===== src/rtl/mem_access_unit.sv =====
// MEM-stage load/store unit: byte/half/word loads with extension, SB/SH as read-modify-write.
// Optional macro MAU_ALIGN_CHECK_EN rejects misaligned accesses; otherwise low address bits are dropped.
module mem_access_unit #(
   parameter int DEPTH = 1024
) (
   input  logic        Clk,
   input  logic        Rst_n,
   input  logic        MemReq,
   input  logic [2:0]  MemOp,
   input  logic [31:0] Addr,
   input  logic [31:0] StoreData,
   output logic        Stall,
   output logic [31:0] LoadData,
   output logic        LoadValid,
   output logic        AlignErr,
   output logic [31:0] DmemAddr,
   output logic        DmemWrite,
   output logic [31:0] DmemWrData,
   input  logic [31:0] DmemRdData,
   output logic [1:0]  DbgState
);

   localparam int AW = $clog2(DEPTH);

   localparam logic [2:0] OP_LB  = 3'b000;
   localparam logic [2:0] OP_LH  = 3'b001;
   localparam logic [2:0] OP_SW  = 3'b011;
   localparam logic [2:0] OP_LBU = 3'b100;
   localparam logic [2:0] OP_LHU = 3'b101;
   localparam logic [2:0] OP_SB  = 3'b110;
   localparam logic [2:0] OP_SH  = 3'b111;

   typedef enum logic [1:0] {
      IDLE    = 2'd0,
      RD_WAIT = 2'd1,
      DONE    = 2'd2
   } stateType;

   stateType    state, nextState;
   logic [2:0]  opQ;
   logic [AW+1:0] addrQ;
   logic [15:0] dataQ;

   logic        reqByte, reqHalf, reqWord, rejectReq;
   logic [31:0] effAddr;
   logic        qIsLoad;
   logic [7:0]  rdByte;
   logic [15:0] rdHalf;
   logic [31:0] loadExt, mergedWord;
   logic        unusedAddrBits;

   function automatic logic [31:0] wordIdx(input logic [AW-1:0] w);
      return {{(32-AW){1'b0}}, w};
   endfunction

   always_comb begin
      reqByte = 1'b0;
      reqHalf = 1'b0;
      case (MemOp)
         OP_LB, OP_LBU, OP_SB: reqByte = 1'b1;
         OP_LH, OP_LHU, OP_SH: reqHalf = 1'b1;
         default: ;
      endcase
      reqWord = !reqByte && !reqHalf;
`ifdef MAU_ALIGN_CHECK_EN
      rejectReq = (reqWord && (Addr[1:0] != 2'b00)) || (reqHalf && Addr[0]);
      effAddr   = Addr;
`else
      rejectReq = 1'b0;
      effAddr   = Addr;
      if (reqWord)
         effAddr[1:0] = 2'b00;
      else if (reqHalf)
         effAddr[0] = 1'b0;
`endif
   end

   // Bits above the memory span only cause wrap-around, so they are dropped.
   assign unusedAddrBits = ^effAddr[31:AW+2];

   assign qIsLoad = (opQ != OP_SB) && (opQ != OP_SH);

   always_comb begin
      rdByte = DmemRdData[{addrQ[1:0], 3'b000} +: 8];
      rdHalf = addrQ[1] ? DmemRdData[31:16] : DmemRdData[15:0];
      case (opQ)
         OP_LB:   loadExt = {{24{rdByte[7]}}, rdByte};
         OP_LBU:  loadExt = {24'h0, rdByte};
         OP_LH:   loadExt = {{16{rdHalf[15]}}, rdHalf};
         OP_LHU:  loadExt = {16'h0, rdHalf};
         default: loadExt = DmemRdData;
      endcase
      mergedWord = DmemRdData;
      if (opQ == OP_SB)
         mergedWord[{addrQ[1:0], 3'b000} +: 8] = dataQ[7:0];
      else if (addrQ[1])
         mergedWord[31:16] = dataQ;
      else
         mergedWord[15:0] = dataQ;
   end

   // Handshake: while Stall is high the request on MemReq/MemOp/Addr/StoreData is still in
   // service and must be held; it retires in the first cycle Stall is low (IDLE for SW or a
   // rejected access, DONE otherwise). MemReq in DONE is the retiring op and is ignored.
   always_comb begin
      nextState  = state;
      Stall      = 1'b0;
      DmemWrite  = 1'b0;
      DmemAddr   = '0;
      DmemWrData = '0;
      AlignErr   = 1'b0;
      if (Rst_n) begin
         case (state)
            IDLE: begin
               if (MemReq) begin
                  if (rejectReq) begin
                     AlignErr = 1'b1;
                  end else if (MemOp == OP_SW) begin
                     DmemWrite  = 1'b1;
                     DmemAddr   = wordIdx(effAddr[AW+1:2]);
                     DmemWrData = StoreData;
                  end else begin
                     DmemAddr  = wordIdx(effAddr[AW+1:2]);
                     Stall     = 1'b1;
                     nextState = RD_WAIT;
                  end
               end
            end
            RD_WAIT: begin
               Stall     = 1'b1;
               DmemAddr  = wordIdx(addrQ[AW+1:2]);
               nextState = DONE;
               if (!qIsLoad) begin
                  DmemWrite  = 1'b1;
                  DmemWrData = mergedWord;
               end
            end
            DONE:    nextState = IDLE;
            default: nextState = IDLE;
         endcase
      end
   end

   always_ff @(posedge Clk or negedge Rst_n) begin
      if (!Rst_n) begin
         state    <= IDLE;
         opQ      <= '0;
         addrQ    <= '0;
         dataQ    <= '0;
         LoadData <= '0;
      end else begin
         state <= nextState;
         if (state == IDLE && nextState == RD_WAIT) begin
            opQ   <= MemOp;
            addrQ <= effAddr[AW+1:0];
            dataQ <= StoreData[15:0];
         end
         if (state == RD_WAIT && qIsLoad)
            LoadData <= loadExt;
      end
   end

   assign LoadValid = (state == DONE) && qIsLoad;
   assign DbgState  = state;

endmodule


===== config.mk =====
export PLATFORM = asap7
export DESIGN_NAME = mem_access_unit
export DESIGN_NICKNAME = d
export VERILOG_FILES = /design/src/rtl/mem_access_unit.sv
export SDC_FILE = /design/constraint.sdc
export NUM_CORES = 1
export LEC_CHECK = 0
export BUFFER_PORTS_ARGS = -buffer_cell BUFx2_ASAP7_75t_R
export CORE_MARGIN = 1.2
export CORE_UTILIZATION = 35
export CORNER = TC
export DETAILED_ROUTE_END_ITERATION = 8
export SYNTH_ARGS = -nofsm -noshare
export SYNTH_HDL_FRONTEND = slang
export SYNTH_SLANG_ARGS = --single-unit

===== constraint.sdc =====
# times in ps, capacitances in fF
create_clock -name Clk -period 467 [get_ports Clk]
set_clock_uncertainty 15 [all_clocks]
set_input_delay 23.35 -clock Clk [delete_from_list [all_inputs] [get_ports Clk]]
set_output_delay 23.35 -clock Clk [all_outputs]
set_load 10 [all_outputs]

Word-level counts from Yosys, hierarchy flattened --
Cells that the tools add are included.
Word-level totals: flip-flop bits (word level) 65, output and inout port bits 102, word-level logic and storage cells 68
Cells by class: add/subtract/negate cells 1, equal/unequal tests 15, shifts and indexed selects 3, multiplexer cells 32, reductions and logical operators 12
Operator list (number):
- $mux 32 | 5
- $pmux 32 s4 | 1
- $pmux 32 s2 | 1
- $mux 16 | 3
- $bwmux 32 | 1
- $shift 8x7->32 const A | 1
- $shiftx 32x6->8 | 1
- $shiftx 8x7->32 | 1
- $eq 3x3->1 const B | 7
- $mux 10 | 2
- $pmux 10 s2 | 1
- $mux 1 | 12
- $neg 5->7 | 1
- $eq 3x1->1 const B | 2
- $logic_not 3->1 | 2
- $mux 2 | 3
- $ne 3x3->1 const B | 2
- $reduce_or 3->1 | 2
- $logic_and 1x1->1 | 5
- $eq 2x1->1 const B | 2
- $pmux 1 s2 | 2
- $pmux 2 s2 | 1
- $eq 3x2->1 const B | 1
- $eq 2x2->1 const B | 1
- other kinds (2) | 3

Longest topological paths before layout --
Gate-level depths: netlist of the first run.
depth in word-level cells 7, depth in mapped cells 7, depth with buffers taken out 4

Worst setup path before layout of the first run --
Ideal clock, no wire load.
kind flip-flop to output port, from reg state[0], in the netlist DbgState[0], to out DmemWrData[16], arrival time 259.4 ps, data required time 428.6 ps, slack 169.2 ps, stages on the path, launching flop included 6, cell sequence DFFASRHQNx1 > AND3x1 > AND5x1 > BUFx2 > AND2x2 > OR3x1
Between the ends: cells in the longest elaborated chain, start to end 3
Ends and longest elaborated chain:
- from (decl) | line 39 | stateType state, nextState;
- from (signal assigned) | line 152 | state <= nextState;
- $eq 2x1->1 or $logic_not 2->1 (tied branches) | line 113 | case (state)
- $pmux 32 s2 * | line 113
- $mux 32 * | line 112 | if (Rst_n) begin
- to (decl) | line 18 | output logic [31:0] DmemWrData,
Mark *: on every way between the ends. The rest lies on a longest branch, timed or not.

Final worst setup path of the first run --
from reg state[0], in the netlist DbgState[0], to out DmemWrData[7]
Same word-level chain as after synthesis.

==> results of run 1 <==
-- power by group through the flow --
stage	Combinational (mW)	Sequential, mW	Clock (mW)
6_report	0.733	0.296	0.118
5_1_grt	0.762	0.300	0.125
4_1_cts	0.735	0.296	0.120
3_5_place_dp	0.707	0.301	0
3_3_place_gp	0.706	0.300	0
2_1_floorplan	0.617	0.291	0
-- state kept, by name, summed over array words and instances, names as in the netlist --
name	count
opQ	3
DbgState	2
addrQ	12
LoadData	32
dataQ	16
-- layout by cell type, fill, tap and decap left out, types with 2 or more instances in the layout --
| master | Yosys | final |
|---|---|---|
| INVx1 | 67 | 66 |
| BUFx2 | 70 | 261 |
| NOR2x1 | 17 | 17 |
| AO21x1 | 48 | 48 |
| OR2x2 | 3 | 3 |
| INVx4 | 0 | 2 |
| BUFx8 | 0 | 2 |
| OA211x2 | 14 | 14 |
| AND3x1 | 20 | 20 |
| DFFASRHQNx1 | 65 | 65 |
| OA31x2 | 3 | 3 |
| AND4x1 | 34 | 34 |
| NAND2x1 | 18 | 18 |
| AO31x2 | 20 | 20 |
| AOI21x1 | 7 | 7 |
| INVx3 | 0 | 2 |
| OAI21x1 | 8 | 8 |
| AOI22x1 | 16 | 16 |
| INVx2 | 1 | 2 |
| TIEHIx1 | 1 | 65 |
| BUFx4 | 0 | 9 |
| AND2x2 | 82 | 82 |
| AO32x1 | 28 | 28 |
| OA21x2 | 42 | 42 |
| TIELOx1 | 1 | 23 |
| AO221x1 | 33 | 33 |
| OR3x1 | 34 | 34 |
| BUFx3 | 8 | 15 |
-- path summary, 6_finish.rpt --
kind | startpoint | end
worst min register to register | LoadData[10] | LoadData[10]
worst min-delay path | Rst_n | addrQ[7]
worst max-delay path | DbgState[0] | DmemWrData[7]
min in group Clk | DmemRdData[26] | LoadData[26]
worst max register to register | opQ[1] | LoadData[0]
max in group asynchronous | Rst_n | LoadData[26]
-- per-stage QoR --
step | cells | setup WS, ps | utilization, % | total power [mW]
6_report | 1060 | 32.46 | 45.28 | 1.147
5_1_grt | 1060 | 17.57 | 45.28 | 1.188
4_1_cts | 1060 | 34.56 | 45.28 | 1.151
3_5_place_dp | 943 | 109.8 | 41.36 | 1.008
3_3_place_gp | 943 | 109.3 | 41.36 | 1.006
2_1_floorplan | 741 | 169.2 | - | 0.9080
-- worst reg2reg max path: stages, from the launching register on --
cell and delay, ps:
DFFASRHQNx1 86, OR2x2 79, AND3x1 63, OA211x2 57, AOI22x1 15, BUFx2 22
-- cells by family after synthesis --
family,Yosys count
compound gates,222
buf+inv,153
flops,65
other cells,2
simple gates,213
-- final cells by class --
class | count | area [µm²]
Fill cell | 1327 | 126.0
Multi-Input combinational cell | 435 | 47.43
Sequential cell | 65 | 24.64
Timing Repair Buffer | 276 | 20.41
Tie cell | 88 | 3.849
Tap cell | 112 | 3.266
Inverter | 68 | 3.003
Clock buffer | 12 | 1.341
Clock inverter | 4 | 0.3208
-- routing by layer --
metal	track usage, %	vias to the layer above	wire length (µm)
M7	0	-	0
M6	0	0	0
M5	3.620	2	132
M4	2.883	128	268
M3	18.64	538	1192
M2	21.31	4086	935
M1	-	2828	-
==> results_dict.tcl, run 1 <==
set metrics [dict create \
    status "complete, no violations" \
    cts_inserted_buffers 9 \
    internal_power_uw 579.9 \
    yosys.area.top_type "DFFASRHQNx1" \
    p_clk_share_pct 10.3 \
    required_ps 429 \
    r2r_cells 5 \
    clk_latency_ps 64 \
    synth_area_per_cell_um2 0.1253 \
    yosysUniqueCellTypes 35 \
    cp_max_fo 32 \
    peakVddDrop_mv 4.153 \
    cp_num_cells 6 \
    synth_top_area_share_pct 30.03 \
    ctsHoldBuffers 101 \
    worstPathArrival_ps 396 \
    comb_power_share_pct 63.9 \
    post-cts-setup-buffer-count 0 \
    ys_seq_elements 65 \
    postSynth.asyncResetShare_pct 100.0 \
    synth_top_cells_by_count "AND2x2, BUFx2, INVx1, DFFASRHQNx1, AO21x1" \
    path_delay_family "simple AND/OR/NAND/NOR gates" \
    synthXorXnorAreaFrac_pct 0 \
    ff2ff_setup_slack_ps 113 \
    hp-class "in2async" \
    yosysWarnings 1 \
    vias_per_cell 7.153 \
    cpPeakStageDelay_ps 74 \
    antennaDiodeCount 0 \
    relSlewSlack_pct 33.04 \
    place_congestion 0.5534 \
    fin_area_um2 104.3 \
    htreeDepth 3 \
    min_period_ps 434.5 \
    seq_area_frac_synth_pct 30.03 \
    dr.pass1.iters 4 \
    cap_violations 0 \
    swShare_pct 49.45 \
    initial_utilization_pct 35.64 \
    synth_comb_area_leader "compound AO/OA/AOI/OAI gates" \
    drc 0 \
    crit_path_top_delay_cell "DFFASRHQNx1" \
    cts_tree "built" \
    clk_pin_slew_worst_paths_ps 23 \
    cts_resized 0 \
    leakagePower_nw 78.92 \
    p_seq_share_pct 25.8 \
    grt_max_degree 52 \
    cts_num_sinks 65 \
    drtAntennaViolNets 0 \
    setup_viol 0 \
    tightestPinTransition_ps 214.3 \
    rsz0062_at_grt "no" \
    grt_usage_pct 9.494 \
    criticalPathCategory "reg2out" \
    port_buffers 160 \
    critPathLaunchType "flip-flop" \
    nNetsFinal 1045 \
    hold_ws_ps 1.895 \
    die_w_um 17.71 \
    drive_above_1_share_pct 48.84 \
    core_area_um2 230.2 \
    dp_hpwl_um 1830 \
    finalMaxSlewViolations 0 \
    synth_compound_area_share_pct 34.22 \
    netlist_top_cells_area "DFFASRHQNx1, AND2x2, BUFx2" \
    p_per_area_mw_per_mm2 11010 \
    synth_fa_ha_area_share_pct 0 \
    die_h_um 17.71 \
    fp-row-count 56 \
    crit_buf_inv 2 \
    gr-total-overflow 0 \
    place_area_um2 95.24 \
    switchingPower_uw 567.4 \
    yosys.area_share.simple_pct 23.58 \
    crit_chain "AND3x1 > AND5x1 > BUFx3 > AND2x2 > OR3x1 > BUFx2" \
    yosysMostFrequentCell "AND2x2" \
    dr.first_iter.drc_count 208 \
    synth_top_flop_cell "DFFASRHQNx1" \
    fmax_mhz 2301 \
    syn2layout_area_growth_pct 27.06 \
    syn_inst 655 \
    tns_ps 0 \
    hold_viol 0 \
    synthesis.area_um2 82.06 \
    max-clock-path-buffers 2 \
    fp.dieArea_um2 313.7 \
    totalWireLength_um 2530 \
    vias 7582 \
    pin_count 204 \
    critPathCaptureType "output pin" \
    grt_pass1_vias 7011 \
    cts-root-buf "BUFx4" \
    fin_crit_sh_pct 93.05 \
    grt_pass1_wl_um 3799 \
    wl_per_cell_um 2.387 \
]
(Power assumes the default switching activity.)
==> inputs of run 2 (changes only) <==
--- a/config.mk
+++ b/config.mk
@@ -6,10 +6,14 @@
 export NUM_CORES = 1
 export LEC_CHECK = 0
 export BUFFER_PORTS_ARGS = -buffer_cell BUFx2_ASAP7_75t_R
+export CELL_PAD_IN_SITES_DETAIL_PLACEMENT = 1
+export CELL_PAD_IN_SITES_GLOBAL_PLACEMENT = 1
 export CORE_MARGIN = 1.2
 export CORE_UTILIZATION = 35
 export CORNER = TC
 export DETAILED_ROUTE_END_ITERATION = 8
+export PLACE_DENSITY_LB_ADDON = 0.1
+export SLEW_MARGIN = 25
 export SYNTH_ARGS = -nofsm -noshare
 export SYNTH_HDL_FRONTEND = slang
 export SYNTH_SLANG_ARGS = --single-unit
==> run 2 against run 1 <==
- cell count is the same
- sequential share of layout area about the same
- global-route usage rose by 1.0 points
- setup slack worse by 17 ps
- critical path type unchanged
- largest power group unchanged
==> results_dict.tcl, run 2 (synthesis gave the netlist of run 1 again) <==
set metrics [dict create \
    cpPeakStageDelay_ps 73 \
    drtAntennaViolNets 0 \
    place_congestion 0.5614 \
    drive_above_1_share_pct 48.95 \
    cts_tree "built" \
    grt_busiest_layer "M2" \
    grt_use_m4_pct 2.969 \
    die_h_um 17.71 \
    timing.final.ws_setup_ps 15.16 \
    place_area_um2 95.18 \
    crit_chain "BUFx3 > OR2x2 > OA31x2 > AND4x1 > OR3x1 > BUFx2" \
    htreeDepth 3 \
    setup_viol 0 \
    crit_path_top_delay_cell "OR2x2" \
    holdPathStages 4 \
    min_to "LoadData[14]" \
    pin_count 204 \
    dr.pass1.iters 4 \
    r2r_cells 5 \
    grt_usage_pct 10.51 \
    drc 0 \
    final_common_cell "BUFx2" \
    ff2ff_setup_slack_ps 86 \
    required_ps 429 \
    final_cell_mix "BUFx2, AND2x2, INVx1" \
    min_period_ps 451.8 \
    leakagePower_nw 79.32 \
    max-clock-path-buffers 2 \
    fin_area_um2 104.5 \
    criticalPathCategory "reg2out" \
    pre_cts_slack_ps 80.87 \
    fin_crit_sh_pct 96.75 \
    reg2reg_to "LoadData[10]" \
    fmax_mhz 2213 \
    post-cts-setup-buffer-count 0 \
    fp-row-count 56 \
    hold_viol 0 \
    grt_max_degree 54 \
    tns_ps 0 \
    syn2layout_area_growth_pct 27.33 \
    finalMaxSlewViolations 0 \
    top_register "LoadData" \
    tightestPinTransition_ps 220.4 \
    clk_pin_slew_worst_paths_ps 24 \
    fp.dieArea_um2 313.7 \
    cts-root-buf "BUFx4" \
    core_area_um2 230.2 \
    die_w_um 17.71 \
    dp_hpwl_um 1994 \
    relSlewSlack_pct 31.12 \
    cap_violations 0 \
    vias_per_cell 7.312 \
    wl_per_cell_um 2.629 \
    initial_utilization_pct 35.64 \
    critPathLaunchType "flip-flop" \
    dr.first_iter.drc_count 275 \
    vias 7751 \
    r2r_start "addrQ[1]" \
    grt_pass1_vias 7408 \
    grt_pass1_wl_um 4212 \
    cp_max_fo 21 \
    clk_latency_ps 64 \
    gr-total-overflow 0 \
    status "complete, no violations" \
    critPathCaptureType "output pin" \
    gr-usage-m3_pct 20.55 \
    fin_util_pct 45.38 \
    use_m2_pct 24.41 \
    antennaDiodeCount 0 \
    worstPathArrival_ps 413 \
    nNetsFinal 1045 \
    peakVddDrop_mv 3.161 \
    min-delay-start "DmemRdData[30]" \
    cts_num_sinks 65 \
    p_per_area_mw_per_mm2 11100 \
    largest_reg_flops 32 \
    rsz0062_at_grt "no" \
    hp-class "in2reg" \
    cts_inserted_buffers 9 \
    totalWireLength_um 2787 \
    hold_ws_ps 3.197 \
    port_buffers 160 \
    top_regs "LoadData (32), dataQ (16), addrQ (12)" \
]
==> run 2: cell types whose count changed in the layout (fill, tap and decap cells not counted), sizes merged <==
cell	previous run	this run
INV	72	71
BUF	288	289
==> run 2: power breakdown <==
| group | leakage [nW] | internal (mW) | switching, mW |
|---|---|---|---|
| logic | 65.5 | 0.269 | 0.466 |
| clock network | 2.38 | 0.0677 | 0.0659 |
| registers | 11.4 | 0.252 | 0.0394 |
==> run 2: area by class of cell <==
cell class | instances | area [µm²]
clock buffer | 13 | 1.648
sequential | 65 | 24.64
multi-input combinational | 435 | 47.44
fill | 1643 | 125.8
tie | 88 | 3.849
tap | 112 | 3.266
inverter | 68 | 3.003
timing repair buffer | 276 | 20.38
clock inverter | 3 | 0.2479
==> run 2: through the flow <==
step | power, mW | cells
floorplan | 0.9080 | 741
global placement | 1.002 | 943
detailed placement | 1.010 | 943
CTS | 1.163 | 1057
global route | 1.203 | 1060
finish | 1.160 | 1060
==> run 2: metal layers <==
metal	routed length [µm]	vias to the layer above
M5	126	0
M1	-	2828
M7	0	-
M6	0	0
M4	250	127
M3	1311	499
M2	1098	4297
==> run 2: worst max path at each step <==
| stage | start | to | depth (start not counted) |
|---|---|---|---|
| 5_1_grt | DbgState[1] | Stall | 5 |
| 3_5_place_dp | DbgState[0] | DmemWrData[6] | 6 |
| 6_report | opQ[1] | DmemWrData[21] | 6 |
| 3_3_place_gp | DbgState[0] | DmemWrData[5] | 6 |
| 4_1_cts | DbgState[0] | DmemWrData[6] | 6 |
| 2_1_floorplan | DbgState[0] | DmemWrData[16] | 5 |
==> run 2: what timing repair did <==
action	CTS	global route
resized for setup	0	2
endpoints found under the hold margin	66	3
hold buffers	98	3
setup endpoints to repair	0	17
==> run 2: critical path, delay by kind of cell (launching register included) <==
kind / cells / cell delay, ps
flops: 1 / 70
simple gates: 3 / 129
buf+inv: 2 / 77
compound gates: 1 / 62
